**src/rtl/fv_fifo_drain.sv**
```systemverilog
// Read-side drain controller for the FV info FIFO: pops a commanded burst of entries
// and streams them downstream through a 2-entry skid buffer that absorbs the read latency.
module fv_fifo_drain #(
    parameter int unsigned LEN_W  = 16,
    parameter int unsigned DATA_W = 32  // $bits(FV_info2FV_FIFO)
) (
    input  logic              wclk,
    input  logic              rst,
    input  logic              i_cmd_valid,
    input  logic [LEN_W-1:0]  i_cmd_len,
    output logic              o_cmd_ready,
    input  logic              i_fifo_rempty,
    output logic              o_fifo_rinc,
    input  logic [DATA_W-1:0] i_fifo_rdata,
    output logic              o_out_valid,
    input  logic              i_out_ready,
    output logic [DATA_W-1:0] o_out_data,
    output logic              o_busy,
    output logic              o_done,
    output logic [LEN_W-1:0]  o_drained_cnt
);

    localparam int unsigned BUF_DEPTH = 2;

    typedef enum logic [1:0] {
        StIdle,
        StDrain,
        StDone
    } state_e;

    state_e              r_state;
    logic [LEN_W-1:0]    r_len;
    logic [LEN_W-1:0]    r_issued;
    logic [LEN_W-1:0]    r_drained;
    logic                r_inflight;
    logic [DATA_W-1:0]   r_buf [BUF_DEPTH];
    logic                r_head;
    logic [1:0]          r_buf_cnt;

    logic                w_pop;
    logic                w_rinc;
    logic                w_wptr;
    logic [2:0]          w_occ;

    always_comb begin
        w_pop  = (r_buf_cnt != 2'd0) & i_out_ready;
        // Credit: buffered + in-flight entries after this cycle's pop must leave room.
        w_occ  = 3'(r_buf_cnt) + 3'(r_inflight) - 3'(w_pop);
        w_rinc = (r_state == StDrain) & ~i_fifo_rempty & (r_issued < r_len)
                 & (w_occ < 3'(BUF_DEPTH));
        // An arriving read always finds buf_cnt <= 1, so the tail is head ^ cnt[0].
        w_wptr = r_head ^ r_buf_cnt[0];
    end

    always_ff @(posedge wclk) begin
        if (rst) begin
            r_state    <= StIdle;
            r_len      <= '0;
            r_issued   <= '0;
            r_drained  <= '0;
            r_inflight <= 1'b0;
            r_head     <= 1'b0;
            r_buf_cnt  <= 2'd0;
            for (int i = 0; i < BUF_DEPTH; i++) begin
                r_buf[i] <= '0;
            end
        end else begin
            r_inflight <= w_rinc;
            if (r_inflight) begin
                r_buf[w_wptr] <= i_fifo_rdata;
            end
            r_head    <= r_head ^ w_pop;
            r_buf_cnt <= r_buf_cnt + {1'b0, r_inflight} - {1'b0, w_pop};
            if (w_rinc) begin
                r_issued <= r_issued + LEN_W'(1);
            end
            if (w_pop) begin
                r_drained <= r_drained + LEN_W'(1);
            end

            unique case (r_state)
                StIdle: begin
                    if (i_cmd_valid) begin
                        r_len     <= i_cmd_len;
                        r_issued  <= '0;
                        r_drained <= '0;
                        r_state   <= (i_cmd_len != '0) ? StDrain : StDone;
                    end
                end
                StDrain: begin
                    if (w_pop && (r_drained == r_len - LEN_W'(1))) begin
                        r_state <= StDone;
                    end
                end
                StDone: begin
                    r_state <= StIdle;
                end
                default: begin
                    r_state <= StIdle;
                end
            endcase
        end
    end

    assign o_cmd_ready   = (r_state == StIdle);
    assign o_busy        = (r_state != StIdle);
    assign o_done        = (r_state == StDone);
    assign o_fifo_rinc   = w_rinc;
    assign o_out_valid   = (r_buf_cnt != 2'd0);
    assign o_out_data    = r_buf[r_head];
    assign o_drained_cnt = r_drained;

endmodule

```
**config.mk**
```make
export PLATFORM = ihp-sg13g2
export DESIGN_NAME = fv_fifo_drain
export DESIGN_NICKNAME = d
export VERILOG_FILES = /design/src/rtl/fv_fifo_drain.sv
export SDC_FILE = /design/constraint.sdc
export NUM_CORES = 1
export LEC_CHECK = 0
export CAP_MARGIN = 25
export CORE_MARGIN = 25
export CORE_UTILIZATION = 40
export CTS_BUF_LIST = sg13g2_buf_8
export DETAILED_ROUTE_END_ITERATION = 8
export DONT_BUFFER_PORTS = 1
export SLEW_MARGIN = 40
export SYNTH_ARGS = -nofsm -noshare
export SYNTH_HDL_FRONTEND = slang
export SYNTH_SLANG_ARGS = --single-unit
```
**constraint.sdc**
```tcl
create_clock -name wclk -period 1.8 [get_ports wclk]
set_input_delay 0.18 -clock wclk [delete_from_list [all_inputs] [get_ports wclk]]
set_output_delay 0.18 -clock wclk [all_outputs]
set_load 0.005 [all_outputs]
```
After elaboration in Yosys (flattened, before gate mapping)
Memory sizes are Yosys's and may differ from the RTL's. A register that Yosys moved wholly into a read port is not among the register bits. Cells that the tools add are included.

Register bits after elaboration: 54. Bits in writable memories: 64. Input bits: 53. Memories: 1.

Memory list: r_buf (depth 2, width 32, rd ports 1, clocked after Yosys merged registers in 1, write ports 2, line 36) `logic [DATA_W-1:0] r_buf [BUF_DEPTH];`.

Add/subtract/negate cells: 7. Magnitude comparators: 2. Eq/ne operators: 5. Mux-type cells: 19. Bitwise operators: 7. Reduce and logical (&&, ||, !) cells: 8.

Operators with widths (number): 16-bit two-way mux (6); 16-bit by 1-bit adder with 16-bit output (second input constant) (2); 32-bit two-way mux (1); 32-bit OR reduction (1); 16-bit equality test (1); 16-bit less-than comparator (1); 16-bit nonzero test (1); 16-bit by 1-bit subtractor with 16-bit output (second input constant) (1); 1-bit two-way mux (8); 2-bit two-way mux (3); 1-bit AND (4); 2-bit case mux with 2 select lines (1); 2-bit AND reduction (2); 2-bit nonzero test (2); 2-bit by 1-bit adder with 3-bit output (1); 3-bit by 2-bit less-than comparator with 1-bit output (second input constant) (1); 3-bit by 1-bit subtractor with 3-bit output (1); 2-bit by 1-bit adder with 2-bit output (1); 2-bit by 1-bit equality test with 1-bit output (second input constant) (1); 2-bit equality test (second input constant) (1); 2-bit zero test (1); 2-bit by 1-bit inequality test with 1-bit output (second input constant) (1); 2-bit inequality test (second input constant) (1); 2-bit by 1-bit subtractor with 2-bit output (1); other kinds (3) (4).

Depth between registers and ports, before layout
Gate-level depths: netlist of run 1.

Word-level depth: 8. Gate-level depth with buffers: 10.

Worst setup path before layout of run 1
No wires, ideal clock.

Kind: register -> register. From: register r_buf_cnt[0]. To: register r_drained[15] (netlist: o_drained_cnt[15]). Library setup time: 0.122 ns. Arrival: 1.334 ns. Data required time: 1.678 ns. Path slack: 0.344 ns. Stages on the path, launching flop included: 11. Period minus slack after synthesis: 1.456 ns. Cell sequence: dfrbpq_1 > buf_8 > o21ai_1 > nor3_2 > and4_1 > buf_2 > and4_1 > buf_2 > nand4_1 > xor2_1 > nor2_1.

Word-level cells in the longest chain between the ends: 5.

RTL lines: from (decl) (line 38) `logic [1:0] r_buf_cnt;`; from (signal assigned) (line 73) `r_buf_cnt <= r_buf_cnt + {1'b0, r_inflight} - {1'b0, w_pop};`; 2-bit nonzero test (*) (line 46) `w_pop = (r_buf_cnt != 2'd0) & i_out_ready;`; 1-bit AND (*) (line 46); 16-bit two-way mux (*) (line 77) `if (w_pop) begin`; 16-bit two-way mux (line 83) `if (i_cmd_valid) begin`; 16-bit two-way mux (*) (line 81) `unique case (r_state)`; to (signal assigned) (line 78) `r_drained <= r_drained + LEN_W'(1);`; to (decl) (line 34) `logic [LEN_W-1:0] r_drained;`.

Mark *: on every way between the ends. The rest lies on a longest branch, timed or not. A chain may end at the register's enable or synchronous reset.

Worst setup path after layout of run 1
From: register r_len[14]. To: output o_fifo_rinc.

Word-level cells in the longest chain between the ends: 3.

RTL lines: from (decl) (line 32) `logic [LEN_W-1:0] r_len;`; from (signal assigned) (line 84) `r_len <= i_cmd_len;`; 16-bit less-than comparator (line 49) `w_rinc = (r_state == StDrain) & ~i_fifo_rempty & (r_issued < r_len)`; 1-bit AND (line 49); 1-bit AND (line 50) `& (w_occ < 3'(BUF_DEPTH));`; to (decl) (line 13) `output logic o_fifo_rinc,`.

Every way passes these cells.

==> results.cfg, run 1 <==
[routing]
wire_per_inst_um = 27.3
viasPerCell = 5.60
wl_metal3_um = 11000
wl_metal2_um = 13600
drt-total-wl_um = 25200
drt-initial-drc-count = 290
ant_nets = 0
first_pass_iters = 4
wl_metal4_um = 562
drc = 0
dr.max_layer_used = Metal4
vias = 5165

[clocking]
clk_latency_ns = 0.30
cts-root-buf = buf_8
htreeDepth = 5
cts_buffer_depth = 3
cts_num_sinks = 118
cts_inserted_buffers = 49
cts_tree = built
clk_pin_slew_ns = 0.02

[power_and_ir_drop]
total_power_w = 0.00700
powerDensity_nw_per_um2 = 464
leakage_nw = 985
peakVddDrop_mv = 10.2

[timing]
slew_viol_final = 0
relSlewSlack_pct = 84.9
clock.fmax_mhz = 610
hold_viol = 1
rsz0062_at_grt = false
hold_slack_ns = -0.00397
fin_crit_sh_pct = 91.1
clock_skew_ns = 0.0115
setup_ws_ns = 0.160
setup_viol = 0
worst_pin_slew_ns = 0.380
setup_tns_ns = 0
drv_fanout = 1
period_needed_ns = 1.64

[worst_setup_path]
end_kind = primary output
worst-setup-path-type = reg -> out
arrival_ns = 1.46
critPathRequiredTime_ns = 1.62
worstPathMaxFanout = 8
cp-start-kind = register

[final_layout]
area_growth_pct = 24.7
num_antenna_cells = 0
final_layout_size_suffix_gt1_share_pct = 6.93
finalCoreUtilization_pct = 51.2
nNetsFinal = 968

[floorplanning]
die_area_um2 = 50200
die_w_um = 224
start_util_pct = 41.1
rows = 45
num_io_pins = 106
design.core.area_um2 = 29500
fp.dieH_um = 224
taps = 0

[synth]
synthCells = 690
synthDistinctLibCells = 35
ys_ff_latch = 118
synth_area_per_cell_um2 = 17.6
ys_warn_count = 1
ys_seq_area_share_pct = 47.7
synth_area_um2 = 12100

[global_route]
antenna_found_initial = 0
grt_pass1_wl_um = 38100
track_usage_pct = 6.63
grt_max_degree = 85
grt-ovfl-total = 0
grt_pass1_vias = 5418

[placed_design]
dpl_worst_slack_ns = 0.181
gp_congestion = 0.503
port-buffer-count = 0
hpwl_um = 17700

[job]
cap_viol_max_count = 0

[status]
violations = hold timing, fanout limit
outcome = complete, but fails checks

[hold_path]
hold_class = in -> reg
-- report_power, final --
part / total (W) / internal, W / switching, W
clock: 0.00294 / 0.00200 / 0.000941
sequential: 0.00365 / 0.00361 / 0.0000326
combinational: 0.000412 / 0.000209 / 0.000203
total: 0.00700 / 0.00583 / 0.00118
-- kinds of logic after synthesis --
kind of cell | count (synthesis) | synth area share, %
simple gates | 306 | 22.7
xor+xnor | 36 | 4.31
mux | 106 | 15.9
buf+inv | 63 | 4.42
other cells | 1 | 0.0599
compound gates | 60 | 4.96
flops | 118 | 47.7
-- cells in the mapped netlist (all sizes together) --
library cell,n,area (um^2)
o21ai,17,154
a21o,4,50.8
and3,3,38.1
xnor2,19,276
or3,2,25.4
or2,6,54.4
tiehi,1,7.26
nand2,60,435
dfrbpq,118,5780
inv,10,54.4
xor2,17,247
nor2,41,301
mux2,106,1920
nand4,13,142
a221oi,5,72.6
nor2b,84,762
buf,53,481
a21oi,29,269
or4,2,29.0
nand2b,18,163
nor3,16,152
nor4,13,163
and4,3,45.4
nand3b,7,88.9
nand3,22,200
a22oi,5,54.2
and2,16,145
-- state kept, by name (all words and copies together) (netlist names) --
register       count
r_issued          16
r_buf_cnt          2
r_state            2
r_len             16
r_buf             64
o_drained_cnt     16
r_head             1
r_inflight         1
-- layout by cell type, fill, tap and decap left out, drive strengths merged --
master	count
and4	3
or4	2
a221oi	5
o21ai	17
nand2b	18
a22oi	5
xor2	17
a21o	4
nor4	13
or3	2
xnor2	19
nor3	16
nand2	60
nand3	22
and2	16
or2	6
tiehi	118
nor2	41
mux2	106
nand4	13
and3	3
nand3b	7
dfrbpq	118
nor2b	84
dlygate4sd3	62
buf	97
inv	20
a21oi	29
-- metal layers --
metal,track usage (%),vias to the layer above
Metal2,16.5,2300
Metal3,10.6,82
Metal5,0,-
Metal1,-,2783
Metal4,0.0944,0
-- final cells by class --
class / instances / area (um^2)
Clock buffer: 49 / 1160
Clock inverter: 10 / 54.4
Multi-Input combinational cell: 508 / 5810
Fill cell: 1676 / 14400
Tie cell: 118 / 856
Timing Repair Buffer: 110 / 1390
Inverter: 10 / 54.4
Sequential cell: 118 / 5780
-- per-stage QoR --
step,std cells,instance area (um^2)
floorplan,807,13000
global placement,798,12800
detailed placement,798,12800
CTS,913,15000
global route,923,15100
finish,923,15100
-- what timing repair did --
item | 4_1_cts | 5_1_grt
endpoints found under the hold margin | 73 | 7
hold buffers | 56 | 6
gates resized for setup | 2 | 2
endpoints found under the setup margin | 1 | 1
setup buffers | 0 | 4
pin swaps | 0 | 2
-- critical path, cell delays in order (launching register included) --
cell	delay [ns]
dfrbpq_1	0.21
nor2b_1	0.11
nor4_2	0.21
o21ai_1	0.07
or4_1	0.20
a21oi_2	0.12
buf_2	0.16
nor2_2	0.07
-- worst paths after layout --
path,slack (ns),end,startpoint,depth (start not counted)
worst min-delay path,-0.004,r_head,rst,1
worst max register to register,0.19,r_len[6],r_state[0],8
worst max-delay path,0.16,o_fifo_rinc,r_len[14],7
worst min register to register,0.34,r_len[14],r_len[14],2
Note: power is estimated with default switching activity, not from simulation.
==> run 2: changes to the inputs <==
--- a/config.mk
+++ b/config.mk
@@ -5,6 +5,7 @@
 export SDC_FILE = /design/constraint.sdc
 export NUM_CORES = 1
 export LEC_CHECK = 0
+export ABC_AREA = 1
 export CAP_MARGIN = 25
 export CORE_MARGIN = 25
 export CORE_UTILIZATION = 40
==> run 2 against run 1 <==
Net effect: the run ends with fanout limit, setup timing unresolved; final area decreased by 4.8%; hold slack improved by 0.020 ns; utilization increased by 4.4 points; worst setup slack got worse by 0.39 ns; clock skew decreased by 0.0054 ns; first-iteration DRC count decreased by 34%; die area decreased by 9.2%; via count decreased by 4.0%; register-to-register slack got worse by 0.42 ns; critical path type is now reg -> reg; critical endpoint is now r_issued[13].
==> results.cfg, run 2 <==
[status]
outcome = complete, but fails checks
violations = fanout limit, setup timing

[power_and_ir_drop]
switching_share_pct = 17.3
internal_power_w = 0.00585
powerDensity_nw_per_um2 = 492
peakVddDrop_mv = 7.97
leakage_nw = 787
p_clk_share_pct = 41.4
combPwrFrac_pct = 6.8
switching_power_w = 0.00122
power_frac_seq_pct = 51.8

[synth]
synth_comb_area_leader = simple AND/OR/NAND/NOR gates
synthCells = 662
synth_compound_area_share_pct = 11.2
synth_ff_type = dfrbpq_1
synth_top_area_share_pct = 54.1
synth_area_leaders = dfrbpq_1, o21ai_1, nand2_1
muxShareOfSynthArea_pct = 5.43
yosys.area.top_type = dfrbpq_1
ys_ff_latch = 118
ys_warn_count = 1
ys_seq_area_share_pct = 54.1
synthTopCellsByCount = dfrbpq_1, nand2_1, o21ai_1
synth_area_per_cell_um2 = 16.1
yosysMostFrequentCell = dfrbpq_1
synthDistinctLibCells = 29
synth_area_um2 = 10700
synthSimpleGateAreaFrac_pct = 18.4
synth_xor_area_share_pct = 4.08

[clocking]
cts-root-buf = buf_8
htreeDepth = 5
cts_num_sinks = 118
cts_buffer_depth = 3
clk_pin_slew_ns = 0.02
cts_tree = built
clk_latency_ns = 0.30
cts_inserted_buffers = 49

[floorplanning]
start_util_pct = 41.4
die_w_um = 213
fp.dieH_um = 213
num_io_pins = 106
rows = 42
design.core.area_um2 = 25800
taps = 0
die_area_um2 = 45600

[placed_design]
hpwl_um = 17000
dpl_worst_slack_ns = -0.240
port-buffer-count = 0
gp_congestion = 0.533

[global_route]
use_metal4_pct = 0.0677
grt_use_metal2_pct = 16.2
grt_pass1_vias = 5330
grt_pass1_wl_um = 34900
grt-ovfl-total = 0
busiest_layer = Metal2
use_metal3_pct = 11.1
track_usage_pct = 6.72
grt_max_degree = 17
antenna_found_initial = 0

[timing]
drv_fanout = 1
fin_crit_sh_pct = 113
setup_ws_ns = -0.226
worst_pin_slew_ns = 0.317
period_needed_ns = 2.03
clock_skew_ns = 0.00607
slew_viol_final = 0
hold_slack_ns = 0.0162
setup_viol = 9
clock.fmax_mhz = 494
setup_tns_ns = -1.21
hold_viol = 0
rsz0062_at_grt = true
relSlewSlack_pct = 87.4

[worst_setup_path]
end_kind = register
worst_r2r_path_depth = 23
rrSetupSlack_ns = -0.23
critPathRequiredTime_ns = 1.96
arrival_ns = 2.19
cp-start-kind = register
worstPathMaxFanout = 3
worst-setup-path-type = reg -> reg

[job]
cap_viol_max_count = 0

[final_layout]
nNetsFinal = 1037
layout_common_cells = buf_1, tiehi, dfrbpq_1, o21ai_1, inv_1
largest_reg_flops = 64
num_antenna_cells = 0
area_growth_pct = 34.6
largest-register = r_buf
final_common_cell = buf_1
final_layout_size_suffix_gt1_share_pct = 16.4
n_fill_cell = 1486

[routing]
ant_nets = 0
first_pass_iters = 4
viasPerCell = 4.99
drt-initial-drc-count = 192
vias = 4958
drc = 0
drt-total-wl_um = 22300
wire_per_inst_um = 22.4

[hold_path]
hold_class = in -> reg
worstHoldPathCells = 2
-- run 2: cell count changes after synthesis, sizes merged, moves of 9 or more --
| cell | previous run | this run |
|---|---|---|
| nor3 | 16 | 33 |
| o21ai | 17 | 94 |
| nor2 | 41 | 57 |
| buf | 53 | 23 |
| nand3 | 22 | 3 |
| and2 | 16 | 4 |
| nor2b | 84 | 10 |
| xor2 | 17 | 4 |
| inv | 10 | 96 |
| nand2 | 60 | 107 |
| nand4 | 13 | 4 |
| nand2b | 18 | 3 |
| mux2 | 106 | 32 |
-- run 2: worst max-delay path: stages (launching register included) --
cell and delay [ns]:
dfrbpq_2 0.19, inv_2 0.04, nand2_1 0.04, a21oi_1 0.03, nor2_1 0.08, nand2_2 0.06, nand2_2 0.04, nand2_2 0.05
nand2_1 0.04, nand2_2 0.05, nand2_2 0.03, nand2_2 0.04, nand2_2 0.03, nand2_2 0.05, nand2_2 0.04, nand4_1 0.14
nor3_2 0.11, nand4_1 0.16, nor3_2 0.11, nand3_1 0.16, nor3_2 0.14, buf_2 0.12, nor2_2 0.04, nor3_2 0.09
-- run 2: final timing paths --
| path | start | end |
|---|---|---|
| max reg2reg | r_len[2] | r_issued[13] |
| max | r_len[2] | r_issued[13] |
| min reg2reg | r_buf[1][5] | r_buf[1][5] |
| min | i_fifo_rdata[4] | r_buf[1][4] |
-- run 2: cell families after synthesis --
group | after synthesis
buf+inv | 119
xor+xnor | 30
mux | 32
other cells | 1
simple gates | 232
flops | 118
compound gates | 130
-- run 2: area by class of cell --
type                    count  area [um^2]  share of cell area [%]
repair buffers            177         1520                    10.6
clock buffers              49         1160                    8.04
tie cells                 118          856                    5.96
clock inverters            12         65.3                   0.454
inverters                  96          584                    4.06
flip-flops and latches    118         5790                    40.3
multi-input cells         424         4400                    30.6
-- run 2: through the flow --
| stage | cell area [um^2] | std cells | util, % | total power (W) |
|---|---|---|---|---|
| after floorplan | 11600 | 779 | - | 0.00398 |
| after global placement | 12300 | 883 | 47.8 | 0.00410 |
| after detailed placement | 12300 | 883 | 47.8 | 0.00411 |
| after CTS | 14300 | 1000 | 55.2 | 0.00710 |
| after global routing | 14400 | 994 | 55.7 | 0.00733 |
| final | 14400 | 994 | 55.7 | 0.00707 |
-- run 2: power groups by stage --
stage / combinational, W / clock (W) / sequential [W]
final: 0.000483 / 0.00292 / 0.00367
after global routing: 0.000542 / 0.00312 / 0.00367
after CTS: 0.000465 / 0.00297 / 0.00366
after detailed placement: 0.000419 / 0 / 0.00369
after global placement: 0.000413 / 0 / 0.00369
after floorplan: 0.000288 / 0 / 0.00369
-- run 2: metal layers --
layer | share of wire [%] | wire length (um)
Metal2 | 54 | 12000
Metal3 | 45 | 9980
Metal4 | 1.5 | 325
Metal5 | 0 | 0
-- run 2: repair_timing --
item | 4_1_cts | 5_1_grt
setup endpoints to repair | 12 | 22
resized for setup | 33 | 33
setup buffers | 38 | 12
hold buffers | 20 | 2
pin swaps | 13 | 21
endpoints found under the hold margin | 27 | 3
==> run 3: changes to the inputs <==
--- a/config.mk
+++ b/config.mk
@@ -8,7 +8,7 @@
 export ABC_AREA = 1
 export CAP_MARGIN = 25
 export CORE_MARGIN = 25
-export CORE_UTILIZATION = 40
+export CORE_UTILIZATION = 35
 export CTS_BUF_LIST = sg13g2_buf_8
 export DETAILED_ROUTE_END_ITERATION = 8
 export DONT_BUFFER_PORTS = 1
==> run 3 against run 2 <==
Net effect: the run still ends with fanout limit, setup timing unresolved; utilization shrank 7.0 points; register-to-register slack gained 0.04 ns; first-iteration DRC count shrank 2.1%; count of clock-buffer cells in the layout is the same; power grew 0.50%; hold slack gained 0.0010 ns; worst setup slack gained 0.041 ns; fmax grew 2.1%; final area grew 0.34%; wire length grew 1.9%; critical path depth grew 1; clock power is essentially flat; critical path type unchanged; critical endpoint is now r_issued[15]; largest cell class unchanged.
==> results.cfg, run 3 (synthesis results as in run 2) <==
[final_layout]
largest-register = r_buf
layout_common_cells = buf_1, tiehi, dfrbpq_1, o21ai_1, inv_1
num_antenna_cells = 0
final_common_cell = buf_1
layout.cells.non_filler = 992
area_growth_pct = 35.1
largest_reg_flops = 64
nNetsFinal = 1035
final_layout_size_suffix_gt1_share_pct = 16.8
final_area_um2 = 14400

[timing]
relSlewSlack_pct = 84.4
setup_ws_ns = -0.184
worst_pin_slew_ns = 0.392
setup_tns_ns = -1.40
drv_fanout = 1
period_needed_ns = 1.98
slew_viol_final = 0
hold_slack_ns = 0.0172
hold_viol = 0
clock_skew_ns = 0.00677
fin_crit_sh_pct = 110
clock.fmax_mhz = 504
rsz0062_at_grt = true
setup_viol = 9

[job]
cap_viol_max_count = 0

[floorplanning]
start_util_pct = 36.0
num_io_pins = 106
design.core.area_um2 = 29600
taps = 0
die_w_um = 225
die_area_um2 = 50500
rows = 45
fp.dieH_um = 225

[routing]
drt-total-wl_um = 22700
drc = 0
drt-initial-drc-count = 188
viasPerCell = 5.04
vias = 4995
ant_nets = 0
wire_per_inst_um = 22.9
first_pass_iters = 4

[worst_setup_path]
worst_r2r_path_depth = 24
cp-start-kind = register
rrSetupSlack_ns = -0.18
critPathRequiredTime_ns = 1.97
worst-setup-path-type = reg -> reg
worstPathMaxFanout = 3
regToRegEndpoint = r_issued[15]
end_kind = register
arrival_ns = 2.16
r2r_start = r_len[1]

[power_and_ir_drop]
combPwrFrac_pct = 7.0
leakage_nw = 1030
powerDensity_nw_per_um2 = 493
peakVddDrop_mv = 11.1
switching_power_w = 0.00125
internal_power_w = 0.00586
power_frac_seq_pct = 51.6
switching_share_pct = 17.6
p_clk_share_pct = 41.4
total_power_w = 0.00711

[clocking]
cts_num_sinks = 118
cts_inserted_buffers = 49
clk_pin_slew_ns = 0.02
clk_latency_ns = 0.30
cts-root-buf = buf_8
cts_buffer_depth = 3
htreeDepth = 5
cts_tree = built

[placed_design]
port-buffer-count = 0
gp_congestion = 0.537
place_area_um2 = 12200
hpwl_um = 16900
dp_cells = 871

[global_route]
grt_pass1_vias = 5346
grt_max_degree = 17
grt-ovfl-total = 0
grt_pass1_wl_um = 34900
track_usage_pct = 6.02
antenna_found_initial = 0

[hold_path]
min-delay-start = i_fifo_rdata[29]
worstHoldPathCells = 2
hold_class = in -> reg
hold_end = r_buf[0][29]

[status]
outcome = complete, but fails checks
violations = fanout limit, setup timing
[run 3: worst max-delay path by stage]
stage	startpoint	end	slack, ns
detailed placement	r_len[0]	r_state[1]	-0.20
global placement	r_buf_cnt[0]	o_drained_cnt[15]	-0.15
floorplan	r_len[4]	r_issued[15]	-0.14
finish	r_len[1]	r_issued[15]	-0.18
global route	r_len[1]	r_issued[15]	-0.35
CTS	r_len[0]	r_state[1]	-0.17
[run 3: routing by layer]
layer   track usage (%)  routed length, um  vias up
Metal5                0                  0        -
Metal4                0                211        0
Metal3             10.2              10500       51
Metal2             14.2              12000     2171
Metal1                -                  -     2773
[run 3: cell type report]
type                    instances  area (um^2)
clock inverters                12         65.3
repair buffers                175         1540
tie cells                     118          856
multi-input cells             424         4410
clock buffers                  49         1160
fillers                      1753        15200
flip-flops and latches        118         5790
inverters                      96          608
[run 3: power by group through the flow]
stage / Combinational [W] / Sequential, W / Clock (W)
2_1_floorplan: 0.000288 / 0.00369 / 0
3_3_place_gp: 0.000405 / 0.00369 / 0
3_5_place_dp: 0.000410 / 0.00370 / 0
4_1_cts: 0.000473 / 0.00367 / 0.00299
5_1_grt: 0.000556 / 0.00367 / 0.00313
6_report: 0.000498 / 0.00367 / 0.00294
[run 3: worst max-delay path: stages (launching register included)]
cell and delay [ns]:
dfrbpq_2 0.19, buf_8 0.08, inv_8 0.02, nor2_2 0.06, a21oi_2 0.04, nand2_2 0.04
nand2_2 0.05, nand2_2 0.04, nand2_2 0.05, nand2_2 0.03, nand2_2 0.04, nand2_2 0.04
nand2_2 0.05, nand2_2 0.04, nand2_2 0.05, nand2_2 0.04, nand4_1 0.12, nor3_2 0.10
nand4_1 0.17, nor3_2 0.12, nand3_1 0.10, buf_4 0.11, nor3_2 0.09, nand3_1 0.12
a21oi_1 0.08
[run 3: what timing repair did]
action / 4_1_cts / 5_1_grt
setup endpoints to repair: 11 / 18
gates resized for setup: 38 / 39
endpoints found under the hold margin: 24 / 10
setup buffers: 34 / 14
pin swaps: 12 / 20
hold buffers: 15 / 7
[run 3: through the flow]
step,utilization (%),worst slack [ns]
floorplan,-,-0.141
global placement,41.3,-0.149
detailed placement,41.3,-0.202
CTS,47.5,-0.170
global route,48.7,-0.350
finish,48.7,-0.184
